`config.mk`:
```
export PLATFORM = ihp-sg13g2
export DESIGN_NAME = hangman_engine
export DESIGN_NICKNAME = d
export VERILOG_FILES = /design/src/rtl/hangman_engine.sv
export SDC_FILE = /design/constraint.sdc
export NUM_CORES = 1
export LEC_CHECK = 0
export BUFFER_PORTS_ARGS = -buffer_cell sg13g2_buf_2
export CAP_MARGIN = 10
export CORE_MARGIN = 20
export CORE_UTILIZATION = 35
export DETAILED_ROUTE_END_ITERATION = 7
export PLACE_DENSITY = 0.56
export SETUP_SLACK_MARGIN = 0.15
export SLEW_MARGIN = 10
export SYNTH_ARGS = -nofsm -noshare
export SYNTH_HDL_FRONTEND = slang
export SYNTH_SLANG_ARGS = --single-unit
```
`constraint.sdc`:
```
create_clock -name clk -period 1 [get_ports clk]
set_input_delay 0 -clock clk [delete_from_list [all_inputs] [get_ports clk]]
set_output_delay 0 -clock clk [all_outputs]
set_load 0.005 [all_outputs]
```
`src/rtl/hangman_engine.sv`:
```
// hangman_engine: parametrised hangman core.
// One game at a time. A guess is accepted on a valid/ready handshake. The
// word is scanned one letter per cycle, and every matching position is
// revealed in a single resolve cycle. A letter guessed a second time is
// reported as a duplicate and costs no miss. The word is either forced by
// word_sel or picked by a free-running LFSR.
module hangman_engine #(
    parameter int WORD_LEN   = 5,
    parameter int CHAR_W     = 5,
    parameter int MAX_MISSES = 7,
    parameter int NUM_WORDS  = 4,
    // word i sits at [i*WORD_LEN*CHAR_W +: WORD_LEN*CHAR_W]; letter 0 is the MSB slice
    parameter logic [NUM_WORDS*WORD_LEN*CHAR_W-1:0] WORDS = {
        5'd1,  5'd11, 5'd0,  5'd18, 5'd19,   // word3 BLAST
        5'd3,  5'd14, 5'd12, 5'd4,  5'd18,   // word2 DOMES
        5'd4,  5'd4,  5'd17, 5'd8,  5'd4,    // word1 EERIE
        5'd13, 5'd14, 5'd19, 5'd17, 5'd5     // word0 NOTRF
    },
    localparam int SEL_W  = $clog2(NUM_WORDS),
    localparam int MISS_W = $clog2(MAX_MISSES + 1)
) (
    input  logic                clk,
    input  logic                reset,
    input  logic                start,
    input  logic                word_sel_en,
    input  logic [SEL_W-1:0]    word_sel,
    input  logic                guess_valid,
    input  logic [CHAR_W-1:0]   guess_char,
    output logic                guess_ready,
    output logic [WORD_LEN-1:0] revealed,
    output logic [MISS_W-1:0]   misses,
    output logic                hit,
    output logic                miss,
    output logic                dup,
    output logic                win,
    output logic                lose,
    output logic                busy
);

    localparam int WORD_BITS = WORD_LEN * CHAR_W;
    localparam int POS_W     = (WORD_LEN > 1) ? $clog2(WORD_LEN) : 1;
    localparam int MAP_N     = 2 ** CHAR_W;

    localparam logic [2:0] S_IDLE    = 3'd0;
    localparam logic [2:0] S_LOAD    = 3'd1;
    localparam logic [2:0] S_WAIT    = 3'd2;
    localparam logic [2:0] S_CHECK   = 3'd3;
    localparam logic [2:0] S_RESOLVE = 3'd4;
    localparam logic [2:0] S_WIN     = 3'd5;
    localparam logic [2:0] S_LOSE    = 3'd6;

    logic [2:0]          state_q,    state_d;
    logic [7:0]          lfsr_q,     lfsr_d;
    logic [SEL_W-1:0]    sel_q,      sel_d;
    logic [WORD_BITS-1:0] word_q,    word_d;
    logic [WORD_LEN-1:0] revealed_q, revealed_d;
    logic [MISS_W-1:0]   misses_q,   misses_d;
    logic                win_q,      win_d;
    logic                lose_q,     lose_d;
    logic [MAP_N-1:0]    bitmap_q,   bitmap_d;
    logic [CHAR_W-1:0]   guess_q,    guess_d;
    logic                dup_flag_q, dup_flag_d;
    logic [WORD_LEN-1:0] match_q,    match_d;
    logic [POS_W-1:0]    pos_q,      pos_d;

    logic [WORD_BITS-1:0] word_tab [NUM_WORDS];
    logic [WORD_LEN-1:0]  letter_eq;
    logic [WORD_LEN-1:0]  pos_sel;
    logic [WORD_LEN-1:0]  rev_merge;
    logic                 lfsr_fb;

    // Unpack the flat word table into one entry per word
    for (genvar gi = 0; gi < NUM_WORDS; gi++) begin : g_tab
        assign word_tab[gi] = WORDS[gi*WORD_BITS +: WORD_BITS];
    end

    // Per-position compare. Mask bit j belongs to letter WORD_LEN-1-j, so
    // position k of the scan lands in bit WORD_LEN-1-k.
    for (genvar gi = 0; gi < WORD_LEN; gi++) begin : g_pos
        assign letter_eq[gi] = (word_q[gi*CHAR_W +: CHAR_W] == guess_q);
        assign pos_sel[gi]   = (pos_q == POS_W'(WORD_LEN - 1 - gi));
    end

    // Taps for x^8+x^6+x^5+x^4+1 on a left-shifting register
    assign lfsr_fb   = lfsr_q[7] ^ lfsr_q[5] ^ lfsr_q[4] ^ lfsr_q[3];
    assign rev_merge = revealed_q | match_q;

    // Next-state logic for the game FSM and all datapath registers
    always_comb begin
        state_d    = state_q;
        lfsr_d     = {lfsr_q[6:0], lfsr_fb};
        sel_d      = sel_q;
        word_d     = word_q;
        revealed_d = revealed_q;
        misses_d   = misses_q;
        win_d      = win_q;
        lose_d     = lose_q;
        bitmap_d   = bitmap_q;
        guess_d    = guess_q;
        dup_flag_d = dup_flag_q;
        match_d    = match_q;
        pos_d      = pos_q;

        case (state_q)
            S_IDLE, S_WIN, S_LOSE: begin
                // The word index is captured in the start cycle; the table
                // read happens in LOAD.
                if (start) begin
                    sel_d   = word_sel_en ? word_sel : lfsr_q[SEL_W-1:0];
                    state_d = S_LOAD;
                end
            end
            S_LOAD: begin
                word_d     = word_tab[sel_q];
                revealed_d = '0;
                misses_d   = '0;
                bitmap_d   = '0;
                win_d      = 1'b0;
                lose_d     = 1'b0;
                state_d    = S_WAIT;
            end
            S_WAIT: begin
                if (guess_valid) begin
                    guess_d              = guess_char;
                    dup_flag_d           = bitmap_q[guess_char];
                    bitmap_d[guess_char] = 1'b1;
                    match_d              = '0;
                    pos_d                = '0;
                    state_d              = S_CHECK;
                end
            end
            S_CHECK: begin
                match_d = match_q | (letter_eq & pos_sel);
                if (pos_q == POS_W'(WORD_LEN - 1)) begin
                    state_d = S_RESOLVE;
                end else begin
                    pos_d = pos_q + POS_W'(1);
                end
            end
            S_RESOLVE: begin
                if (dup_flag_q) begin
                    // Repeat guesses never change the board, hit or not
                    state_d = S_WAIT;
                end else if (|match_q) begin
                    revealed_d = rev_merge;
                    if (&rev_merge) begin
                        win_d   = 1'b1;
                        state_d = S_WIN;
                    end else begin
                        state_d = S_WAIT;
                    end
                end else begin
                    // Saturate at the limit; reaching it ends the game
                    if (misses_q >= MISS_W'(MAX_MISSES - 1)) begin
                        misses_d = MISS_W'(MAX_MISSES);
                        lose_d   = 1'b1;
                        state_d  = S_LOSE;
                    end else begin
                        misses_d = misses_q + MISS_W'(1);
                        state_d  = S_WAIT;
                    end
                end
            end
            default: begin
                state_d = S_IDLE;
            end
        endcase
    end

    // State registers; reset wins over every state
    always_ff @(posedge clk) begin
        if (reset) begin
            state_q    <= S_IDLE;
            lfsr_q     <= 8'h01;
            sel_q      <= '0;
            word_q     <= '0;
            revealed_q <= '0;
            misses_q   <= '0;
            win_q      <= 1'b0;
            lose_q     <= 1'b0;
            bitmap_q   <= '0;
            guess_q    <= '0;
            dup_flag_q <= 1'b0;
            match_q    <= '0;
            pos_q      <= '0;
        end else begin
            state_q    <= state_d;
            lfsr_q     <= lfsr_d;
            sel_q      <= sel_d;
            word_q     <= word_d;
            revealed_q <= revealed_d;
            misses_q   <= misses_d;
            win_q      <= win_d;
            lose_q     <= lose_d;
            bitmap_q   <= bitmap_d;
            guess_q    <= guess_d;
            dup_flag_q <= dup_flag_d;
            match_q    <= match_d;
            pos_q      <= pos_d;
        end
    end

    // Result pulses are decoded from registered state, so each one lasts
    // exactly the single RESOLVE cycle and at most one is ever high.
    assign hit  = (state_q == S_RESOLVE) & ~dup_flag_q & (|match_q);
    assign miss = (state_q == S_RESOLVE) & ~dup_flag_q & ~(|match_q);
    assign dup  = (state_q == S_RESOLVE) & dup_flag_q;

    assign guess_ready = (state_q == S_WAIT);
    assign busy        = (state_q == S_LOAD) | (state_q == S_CHECK) | (state_q == S_RESOLVE);
    assign revealed    = revealed_q;
    assign misses      = misses_q;
    assign win         = win_q;
    assign lose        = lose_q;

endmodule
```
Word-level counts from Yosys, hierarchy flattened --
Cells that the tools add are included. W data, S select, Z words.
Operators by class: muxes and demuxes 38, equality and inequality tests 24, magnitude comparators 4, add/sub/neg operators 2, bitwise operators 16, reductions and logical operators 19
Operators by type and width (number):
- $pmux W32 S2 | 1
- $bmux W25 S2 | 1
- $mux W25 | 2
- $mux W3 | 12
- $mux W32 | 1
- $or A32 B32 Y32 | 1
- $eq A5 B5 Y1 | 5
- $pmux W5 S2 | 2
- $ne A2 B2 Y1 const B | 8
- $mux W5 | 3
- $pmux W3 S5 | 1
- $eq A3 B2 Y1 const B | 4
- $eq A3 B3 Y1 const B | 4
- $pmux W3 S2 | 2
- $reduce_and A3 Y1 | 4
- $or A5 B5 Y5 | 2
- $mux W1 | 8
- $reduce_and A2 Y1 | 4
- $reduce_and A4 Y1 | 2
- $add A3 B1 Y3 const B | 2
- $eq A3 B1 Y1 const B | 2
- $ge A3 B3 Y1 const B | 2
- $logic_not A3 Y1 | 2
- $lt A5 B6 Y1 const B | 1
- 17 further kinds | 27
Word-level totals: logic and storage cells 116, input port bits 12, flip-flop bits (word level) 94

Longest topological paths before layout --
Gate-level depths: netlist (run 1).
depth in word-level cells 7, mapped depth 7, depth with buffers taken out 5

Worst setup path after synthesis (run 1) --
OpenSTA, ideal clock, no wires.
kind register to register, start point register match_q[1], end point register state_q[2], path slack -0.019 ns, cell stages (with the launch flop) 7, clock period less this slack 1.019 ns, arrival time 0.881 ns, setup time 0.138 ns, buffers on the path 1, cells stage by stage dfrbpq_1 nor4_2 and2_1 and3_1 buf_8 a221oi_1 a221oi_1
Between the ends: word-level cells in the longest chain between the ends 6, elaborated cells on any way between the ends 7
RTL lines:
- start: declaration | RTL line 63 | logic [WORD_LEN-1:0] match_q, match_d;
- start signal: assignment | RTL line 198 | match_q <= match_d;
- $or A5 B5 Y5 | RTL line 86 | assign rev_merge = revealed_q | match_q;
- $reduce_and A5 Y1 | RTL line 146 | if (&rev_merge) begin
- $mux W3 | RTL line 146
- $mux W3 (*) | RTL line 144 | end else if (|match_q) begin
- $mux W3 (*) | RTL line 141 | if (dup_flag_q) begin
- $pmux W3 S5 (*) | RTL line 104 | case (state_q)
- end signal: assignment | RTL line 187 | state_q <= state_d;
- end: declaration | RTL line 52 | logic [2:0] state_q, state_d;
Mark *: on every way between the ends. The rest lies on a longest branch, timed or not. A chain may end at the register's enable or synchronous reset.

Final worst setup path (run 1) --
start point register match_q[2], end point register misses_q[1] (netlist: misses[1])
Between the ends: word-level cells in the longest chain between the ends 3
RTL lines:
- $reduce_or A5 Y1 | RTL line 144
- $ne A2 B2 Y1 (no source line)
- $reduce_and A3 Y1 (no source line)
- end signal: assignment | RTL line 192 | misses_q <= misses_d;
- end: declaration | RTL line 57 | logic [MISS_W-1:0] misses_q, misses_d;
Every way passes these cells.

==> flow_metrics.env, run 1 <==
export IMPL_status="finished, violations left"
export IMPL_violations="fanout limit, setup timing"
export IMPL_drc=0
export IMPL_yosysSeqAreaShare_pct=53.1
export IMPL_clk_latency_ns=0.30
export IMPL_rows=37
export IMPL_worst_slew_margin_rel_pct=90.9
export IMPL_rsz0062_at_grt="yes"
export IMPL_cp_top_family="simple AND/OR/NAND/NOR gates"
export IMPL_synth_seq_cells=78
export IMPL_drv_fanout=1
export IMPL_max_freq_mhz=927
export IMPL_first_global_vias=3688
export IMPL_max_cap_violations=0
export IMPL_grt_max_degree=17
export IMPL_hold_violations=0
export IMPL_first_pass_iters=4
export IMPL_path_clk_slew_ns=0.03
export IMPL_utilization_pct=52.9
export IMPL_dieArea_um2=33600
export IMPL_ys_flop_type="dfrbpq_1"
export IMPL_start_kind="flop"
export IMPL_tightest_slew_ns=0.228
export IMPL_cpMaxStageDelayCell="dfrbpq_2"
export IMPL_p_leak_nw=668
export IMPL_clock_root_buffer="buf_8"
export IMPL_drive_above_1_share_pct=33.6
export IMPL_port_buffers=26
export IMPL_cp_end_kind="flop"
export IMPL_drv_slew=0
export IMPL_finalSetupViolCount=40
export IMPL_ant_nets=0
export IMPL_cts_buffer_depth=2
export IMPL_synth_area_um2=7190
export IMPL_n_tap_cell=0
export IMPL_coreArea_um2=20000
export IMPL_cp_arrival_ns=1.26
export IMPL_synth_distinct_cells=38
export IMPL_pin_count=27
export IMPL_r2r_slack_ns=-0.08
export IMPL_post_route_worst_setup_slack_ns=-0.0788
export IMPL_peakVddDrop_mv=13.8
export IMPL_power_density_nw_per_um2=1090
export IMPL_antenna_found_initial=0
export IMPL_wl_per_cell_um=23.0
export IMPL_wirelength_um=14800
export IMPL_grt_use_total_pct=6.09
export IMPL_clock_sinks=78
export IMPL_die_y_um=183
export IMPL_first_iter_violations=143
export IMPL_vias=3521
export IMPL_critPathMaxStageDelay_ns=0.19
export IMPL_worst_hold_path_type="in -> reg"
export IMPL_hpwlAfterDp_um=10400
export IMPL_initial_core_util_pct=36.0
export IMPL_die_width_um=183
export IMPL_critical_path_class="reg -> reg"
export IMPL_post_route_period_util_pct=108
export IMPL_yosysWarnings=1
export IMPL_viasPerCell=5.45
export IMPL_fin_area_um2=10600
export IMPL_syn_inst=416
export IMPL_placedInstanceArea_um2=8510
export IMPL_grt_pass1_wl_um=23300
export IMPL_cp_max_fo=5
export IMPL_globalplace_congestion=0.491
export IMPL_crit_buf_inv=2
export IMPL_htree_levels=4
export IMPL_fin_crit_ns=1.08
export IMPL_area_delta_synth_final_pct=47.1
export IMPL_grt_ovfl_total=0
export IMPL_n_antenna_cell=0
export IMPL_crit_required_ns=1.18
export IMPL_num_nets_final=647
export IMPL_syn_area_per_cell_um2=17.3
export IMPL_cts_tree="done"
export IMPL_fin_worst_skew_ns=0.00340
export IMPL_numCtsBuffers=17
export IMPL_crit_chain="nor4_2, and2_2, and3_2, buf_8, buf_2, and4_1, nor3_1"
[layout make-up]
class | instances | area (um^2)
Fill cell | 1097 | 9420
Sequential cell | 78 | 3840
Multi-Input combinational cell | 301 | 3530
Timing Repair Buffer | 146 | 1740
Clock buffer | 28 | 829
Tie cell | 78 | 566
Inverter | 13 | 70.8
Clock inverter | 2 | 10.9
[power by group]
group,internal (mW),switching (mW)
Sequential,4.62,0.240
Combinational,1.69,1.41
Clock,2.52,1.07
Total,8.83,2.73
[through the flow]
| stage | total power, mW | TNS [ns] | setup slack [ns] | instances | hold slack, ns |
|---|---|---|---|---|---|
| floorplan | 6.13 | 0 | 0.0163 | 493 | 0.106 |
| global placement | 6.78 | -0.301 | -0.0318 | 571 | 0.176 |
| detailed placement | 6.81 | -0.816 | -0.0560 | 571 | 0.168 |
| CTS | 11.2 | -0.507 | -0.106 | 639 | 0.00335 |
| global route | 12.0 | -4.25 | -0.146 | 646 | 0.0150 |
| finish | 11.6 | -1.19 | -0.0788 | 646 | 0.0167 |
[worst register-to-register path: stages, from the launching register on]
cell and delay, ns:
dfrbpq_2 0.19, nor4_2 0.14, and2_2 0.14, and3_2 0.16, buf_8 0.09, buf_2 0.07, and4_1 0.14, nor3_1 0.04
[cells in the mapped netlist (2+ instances only)]
master    count  area [um^2]
a221oi_1      4         58.1
buf_4         2         29.0
nor2b_2       4         50.8
buf_8         3         70.8
nor2b_1      11         99.8
buf_2         6         54.4
a21oi_1      71          644
nor2_1       61          443
nand2_1      27          196
and4_1        2         29.0
or2_1         3         27.2
xnor2_1       7          102
nand4_1       2         21.8
nand3b_1      5         63.5
nor3_1       12          109
nand3_1      11         99.8
buf_1        12         87.1
a21o_1        4         50.8
nand2b_1      8         72.6
inv_1        13         70.8
o21ai_1      13          118
mux2_1        7          127
and3_1        2         25.4
mux4_1        5          191
a22oi_1       8         86.8
nor4_1        4         43.5
or3_1         4         50.8
and2_1        7         63.5
dfrbpq_1     78         3820
nor4_2        2         43.5
xor2_1       11          160
[registers in the layout, summed over array words and instances, names as in the netlist]
| name | count |
|---|---|
| misses | 3 |
| lose | 1 |
| word_q | 9 |
| pos_q | 3 |
| win | 1 |
| dup_flag_q | 1 |
| lfsr_q | 8 |
| sel_q | 2 |
| match_q | 5 |
| state_q | 3 |
| bitmap_q | 32 |
| guess_q | 5 |
| revealed | 5 |
[cells by family after synthesis]
family                    after synthesis  share of synthesized area [%]
and+or+nand+nor                       171                           21.1
AOI/OAI and AO/OA                     100                           13.3
DFF                                    78                           53.1
buffers and inverters                  36                           4.34
xor gates and xnor gates               18                           3.63
muxes                                  12                           4.41
other                                   1                          0.101
[placed cells by master (no fill, tap or decap), types with 10 or more instances in the layout]
cell	Yosys	final
inv_1	13	15
nand2_2	1	11
dfrbpq_1	78	70
tiehi	1	78
nand2_1	27	17
nand3_1	11	11
xor2_1	11	11
buf_2	6	46
nor2b_1	11	10
a21oi_2	0	49
buf_8	3	26
buf_16	0	18
nor2_1	61	33
o21ai_1	13	13
a21oi_1	71	22
buf_1	12	70
nor2_2	1	29
[metal layers]
layer | GRT usage (%) | vias to the layer above | routed length [um]
Metal1 | - | 1875 | -
Metal2 | 15.4 | 1585 | 8080
Metal3 | 9.61 | 61 | 6400
Metal4 | 0 | 0 | 354
Metal5 | 0 | - | 0
[path summary, 6_finish.rpt]
kind	start	endpoint	depth (start not counted)
worst min-delay path	guess_char[4]	guess_q[4]$_SDFFE_PP0P_	4
worst max-delay path	match_q[2]$_SDFFE_PP0P_	misses[1]$_SDFFE_PP0P_	7
worst max register to register	match_q[2]$_SDFFE_PP0P_	misses[1]$_SDFFE_PP0P_	7
worst min register to register	lfsr_q[2]$_SDFF_PP0_	lfsr_q[3]$_SDFF_PP0_	1
[what timing repair did]
action | 4_1_cts | 5_1_grt
resized for setup | 98 | 52
hold buffers | 6 | 0
endpoints found under the setup margin | 75 | 75
setup buffers | 32 | 7
pin swaps | 40 | 38
endpoints found under the hold margin | 7 | 0
Power figures use the tool's default switching activity.
==> run 2, diff against run 1 <==
- PLACE_DENSITY: 0.56 -> 0.54
- clock period: 1 -> 1.2 ns (I/O delays scaled with it)
==> run 2 against run 1 <==
  * The flow finishes with violations (fanout limit)
  * Die area unchanged
  * Final area down 9.4%
  * Global-route usage shrank 0.43 points
  * Sequential cell count did not move
  * Total power is 25% lower
  * Highest routed layer is now Metal5
==> flow_metrics.env, run 2 (synthesis results as in run 1) <==
export IMPL_violations="fanout limit"
export IMPL_rows=37
export IMPL_n_tap_cell=0
export IMPL_metal2Wirelength_um=7420
export IMPL_cp_max_fo=4
export IMPL_grt_use_total_pct=5.65
export IMPL_wl_metal3_um=5830
export IMPL_globalplace_congestion=0.479
export IMPL_hold_violations=0
export IMPL_layout_commonest_cell="tiehi"
export IMPL_reg_largest_list="bitmap_q x32, word_q x9, lfsr_q x8"
export IMPL_die_width_um=183
export IMPL_grt_max_degree=17
export IMPL_p_leak_nw=708
export IMPL_numCtsBuffers=17
export IMPL_tightest_slew_ns=0.297
export IMPL_clock_sinks=78
export IMPL_status="finished, violations left"
export IMPL_fin_cells=591
export IMPL_regMostFlops="bitmap_q"
export IMPL_port_buffers=26
export IMPL_fin_area_um2=9590
export IMPL_dieArea_um2=33600
export IMPL_hpwlAfterDp_um=9870
export IMPL_fill_cells=1173
export IMPL_max_cap_violations=0
export IMPL_cts_buffer_depth=2
export IMPL_drv_fanout=1
export IMPL_die_y_um=183
export IMPL_place_ws_ns=0.0619
export IMPL_power_density_nw_per_um2=910
export IMPL_htree_levels=4
export IMPL_first_global_vias=3338
export IMPL_clk_latency_ns=0.30
export IMPL_max_freq_mhz=904
export IMPL_critical_path_class="reg -> reg"
export IMPL_finalSetupViolCount=0
export IMPL_wl_per_cell_um=22.9
export IMPL_rsz0062_at_grt="yes"
export IMPL_largest_reg_flops=32
export IMPL_cp_end_kind="flop"
export IMPL_n_antenna_cell=0
export IMPL_post_route_period_util_pct=92.1
export IMPL_grt_pass1_wl_um=21300
export IMPL_fin_worst_skew_ns=0.00418
export IMPL_coreArea_um2=20000
export IMPL_peakVddDrop_mv=9.42
export IMPL_worst_hold_path_type="in -> reg"
export IMPL_fin_setup_tns_ns=0
export IMPL_grt_ovfl_total=0
export IMPL_initial_core_util_pct=36.0
export IMPL_start_kind="flop"
export IMPL_area_delta_synth_final_pct=33.2
export IMPL_drc=0
export IMPL_ant_nets=0
export IMPL_dr_wl_metal4_um=250
export IMPL_crit_required_ns=1.38
export IMPL_num_nets_final=603
export IMPL_first_iter_violations=171
export IMPL_viasPerCell=5.48
export IMPL_wirelength_um=13500
export IMPL_dp_cells=538
export IMPL_cts_tree="done"
export IMPL_antenna_found_initial=0
export IMPL_post_route_worst_setup_slack_ns=0.0943
export IMPL_clock_root_buffer="buf_8"
export IMPL_cp_arrival_ns=1.28
export IMPL_drv_slew=0
export IMPL_vias=3237
export IMPL_fin_crit_ns=1.11
export IMPL_first_pass_iters=4
export IMPL_placedInstanceArea_um2=8090
export IMPL_drive_above_1_share_pct=21.8
export IMPL_final_cell_mix="78 x tiehi, 73 x dfrbpq_1, 52 x a21oi_1"
export IMPL_worst_slew_margin_rel_pct=88.2
export IMPL_pin_count=27
export IMPL_fin_total_pwr_mw=8.72
export IMPL_path_clk_slew_ns=0.03
-- run 2: path summary, 6_finish.rpt --
| path | start | cells after the start | to | slack (ns) |
|---|---|---|---|---|
| max | match_q[1]$_SDFFE_PP0P_ | 7 | misses[1]$_SDFFE_PP0P_ | 0.09 |
| min | word_sel_en | 4 | sel_q[1]$_SDFFE_PP0P_ | 0.02 |
| max reg2reg | match_q[1]$_SDFFE_PP0P_ | 7 | misses[1]$_SDFFE_PP0P_ | 0.09 |
| min reg2reg | lfsr_q[2]$_SDFF_PP0_ | 1 | lfsr_q[3]$_SDFF_PP0_ | 0.26 |
-- run 2: routing by layer --
metal   GRT usage (%)  part of all wire, %
Metal5              0                 0.13
Metal4              0                  1.8
Metal3           9.01                   43
Metal2           14.2                   55
-- run 2: what timing repair did --
action | CTS | global route
cloned | 0 | 0
hold buffers | 9 | 0
hold endpoints to repair | 9 | 0
setup buffers | 7 | 18
endpoints found under the setup margin | 43 | 51
pin swaps | 2 | 32
gates resized for setup | 13 | 55
-- run 2: metrics by stage --
stage / hold WS, ns / utilization, %
after floorplan: 0.106 / -
after global placement: 0.141 / 40.5
after detailed placement: 0.151 / 40.5
after CTS: 0.00760 / 45.7
after global routing: 0.0183 / 47.9
final: 0.0209 / 47.9
-- run 2: where the power goes --
part | switching, mW | internal, mW | total, mW
sequential | 0.200 | 3.85 | 4.05
clock | 0.851 | 2.00 | 2.85
combinational | 0.917 | 0.907 | 1.82
-- run 2: worst max-delay path, cell delays in order, from the launching register on --
cell      delay, ns
dfrbpq_2       0.18
nor4_2         0.15
and2_2         0.15
and3_2         0.16
buf_8          0.09
buf_1          0.08
and4_1         0.15
nor3_1         0.04
-- run 2: layout make-up --
| type | count | area [um^2] | area share [%] |
|---|---|---|---|
| flip-flops and latches | 78 | 3830 | 40.0 |
| multi-input cells | 301 | 3250 | 33.9 |
| repair buffers | 102 | 1110 | 11.6 |
| clock buffers | 17 | 749 | 7.82 |
| tie cells | 78 | 566 | 5.91 |
| inverters | 13 | 70.8 | 0.738 |
| clock inverters | 2 | 10.9 | 0.114 |
==> run 3, diff against run 2 <==
- BUFFER_PORTS_ARGS: -buffer_cell sg13g2_buf_2 -> default
- CORE_UTILIZATION: 35 -> 45
- DONT_BUFFER_PORTS: default -> 1
- PLACE_DENSITY: 0.54 -> 0.64
==> run 3 against run 2 <==
  * The flow still finishes with violations (fanout limit)
  * Clock-buffer cell count is the same
  * Via count down 0.28%
  * Clock skew is 0.0011 ns lower
  * Final cell count decreased by 2.0%
  * Critical path depth decreased by 1
  * Final area shrank 6.1%
  * Die area fell by 18%
  * Register-to-register slack improved by 0.03 ns
  * Global-route usage rose by 0.95 points
  * Worst hold slack gained 0.0015 ns
  * Critical endpoint is now state_q[2]$_SDFFE_PP0P_
==> flow_metrics.env, run 3 (synthesis results as in run 1) <==
export IMPL_reg_largest_list="bitmap_q x32, word_q x9, lfsr_q x8"
export IMPL_start_kind="flop"
export IMPL_finalSetupViolCount=0
export IMPL_final_cell_mix="78 x tiehi, 71 x dfrbpq_1, 65 x a21oi_1"
export IMPL_layout_commonest_cell="tiehi"
export IMPL_port_buffers=0
export IMPL_rows=32
export IMPL_first_pass_iters=5
export IMPL_violations="fanout limit"
export IMPL_drive_above_1_share_pct=13.5
export IMPL_metal3_usage_pct=10.5
export IMPL_path_clk_slew_ns=0.03
export IMPL_first_global_vias=3348
export IMPL_fin_crit_ns=1.07
export IMPL_num_nets_final=591
export IMPL_hold_slack_ns=0.0224
export IMPL_grt_ovfl_total=0
export IMPL_clock_root_buffer="buf_4"
export IMPL_fin_setup_tns_ns=0
export IMPL_clk_latency_ns=0.34
export IMPL_dieArea_um2=27700
export IMPL_cts_tree="done"
export IMPL_htree_levels=4
export IMPL_placedInstanceArea_um2=7790
export IMPL_post_route_period_util_pct=89.4
export IMPL_cp_arrival_ns=1.27
export IMPL_critical_path_class="reg -> reg"
export IMPL_wirelength_um=13200
export IMPL_largest_reg_flops=32
export IMPL_coreArea_um2=15300
export IMPL_n_tap_cell=0
export IMPL_crit_required_ns=1.39
export IMPL_pin_count=27
export IMPL_clock_sinks=78
export IMPL_cp_max_fo=4
export IMPL_path_common_cell="a221oi_1"
export IMPL_hpwlAfterDp_um=9190
export IMPL_cp_top_family="simple AND/OR/NAND/NOR gates"
export IMPL_worst_hold_path_type="in -> reg"
export IMPL_fin_worst_skew_ns=0.00303
export IMPL_crit_chain="nor4_2, and2_2, and3_2, buf_1, a221oi_1, a221oi_1"
export IMPL_numCtsBuffers=17
export IMPL_crit_buf_inv=1
export IMPL_drv_slew=0
export IMPL_critPathMaxStageDelay_ns=0.19
export IMPL_power_density_nw_per_um2=826
export IMPL_drc=0
export IMPL_first_iter_violations=175
export IMPL_die_y_um=166
export IMPL_grt_max_degree=24
export IMPL_max_freq_mhz=933
export IMPL_grt_use_total_pct=6.61
export IMPL_hold_violations=0
export IMPL_fin_total_pwr_mw=7.43
export IMPL_p_leak_nw=436
export IMPL_max_cap_violations=0
export IMPL_ant_nets=0
export IMPL_grtUsagemetal4_pct=0
export IMPL_cpMaxStageDelayCell="dfrbpq_2"
export IMPL_busiest_layer="Metal2"
export IMPL_globalplace_congestion=0.503
export IMPL_tightest_slew_ns=0.373
export IMPL_cts_buffer_depth=2
export IMPL_viasPerCell=5.58
export IMPL_utilization_pct=58.9
export IMPL_n_antenna_cell=0
export IMPL_rsz0062_at_grt="yes"
export IMPL_regMostFlops="bitmap_q"
export IMPL_antenna_found_initial=0
export IMPL_fill_cells=828
export IMPL_grt_pass1_wl_um=21100
export IMPL_use_metal2_pct=16.6
export IMPL_cp_end_kind="flop"
export IMPL_worst_slew_margin_rel_pct=85.1
export IMPL_area_delta_synth_final_pct=25.1
export IMPL_wl_per_cell_um=22.8
export IMPL_die_width_um=166
export IMPL_drv_fanout=1
export IMPL_fin_area_um2=9000
export IMPL_peakVddDrop_mv=9.87
export IMPL_status="finished, violations left"
export IMPL_initial_core_util_pct=47.1
export IMPL_vias=3228
==> run 3: timing repair <==
action / 4_1_cts / 5_1_grt
endpoints found under the hold margin: 71 / 0
hold buffers: 19 / 0
gates resized for setup: 8 / 35
setup buffers: 17 / 17
pin swaps: 6 / 19
setup endpoints to repair: 49 / 57
==> run 3: worst min-delay path, cell delays in order <==
cell and delay (ns):
mux4_1 0.08, nand2_1 0.06, and4_1 0.10, a21oi_1 0.07
==> run 3: area by class of cell <==
cell class	count	area [um^2]	area share (%)
sequential	78	3830	42.6
clock buffer	17	392	4.35
timing repair buffer	90	973	10.8
multi-input combinational	301	3150	35.0
tie	78	566	6.29
clock inverter	2	10.9	0.121
inverter	13	70.8	0.786
==> run 3: layer usage <==
metal   share of wire [%]  wire length (um)  vias up
Metal1                  -                 -     1755
Metal2                 53              7040     1417
Metal4                2.8               370        2
Metal3                 44              5790       54
Metal5               0.17                23        -
==> run 3: stage by stage <==
stage | cells | setup slack [ns]
after floorplan | 493 | 0.181
after global placement | 504 | 0.0577
after detailed placement | 504 | 0.0406
after CTS | 559 | 0.121
after global routing | 579 | 0.0811
final | 579 | 0.128
==> run 3: final timing paths <==
path                                                 from                   endpoint  slack [ns]  cells after the start
worst max register to register    match_q[2]$_SDFFE_PP0P_    state_q[2]$_SDFFE_PP0P_        0.13                      6
worst min register to register  bitmap_q[16]$_SDFFE_PP0P_  bitmap_q[16]$_SDFFE_PP0P_        0.28                      2
worst min-delay path                        guess_char[1]    dup_flag_q$_SDFFE_PP0P_        0.02                      4
worst max-delay path              match_q[2]$_SDFFE_PP0P_    state_q[2]$_SDFFE_PP0P_        0.13                      6
==> run 3: power breakdown <==
part | switching, mW | internal, mW
sequential | 0.186 | 3.85
combinational | 0.897 | 0.822
clock | 0.671 | 1.01
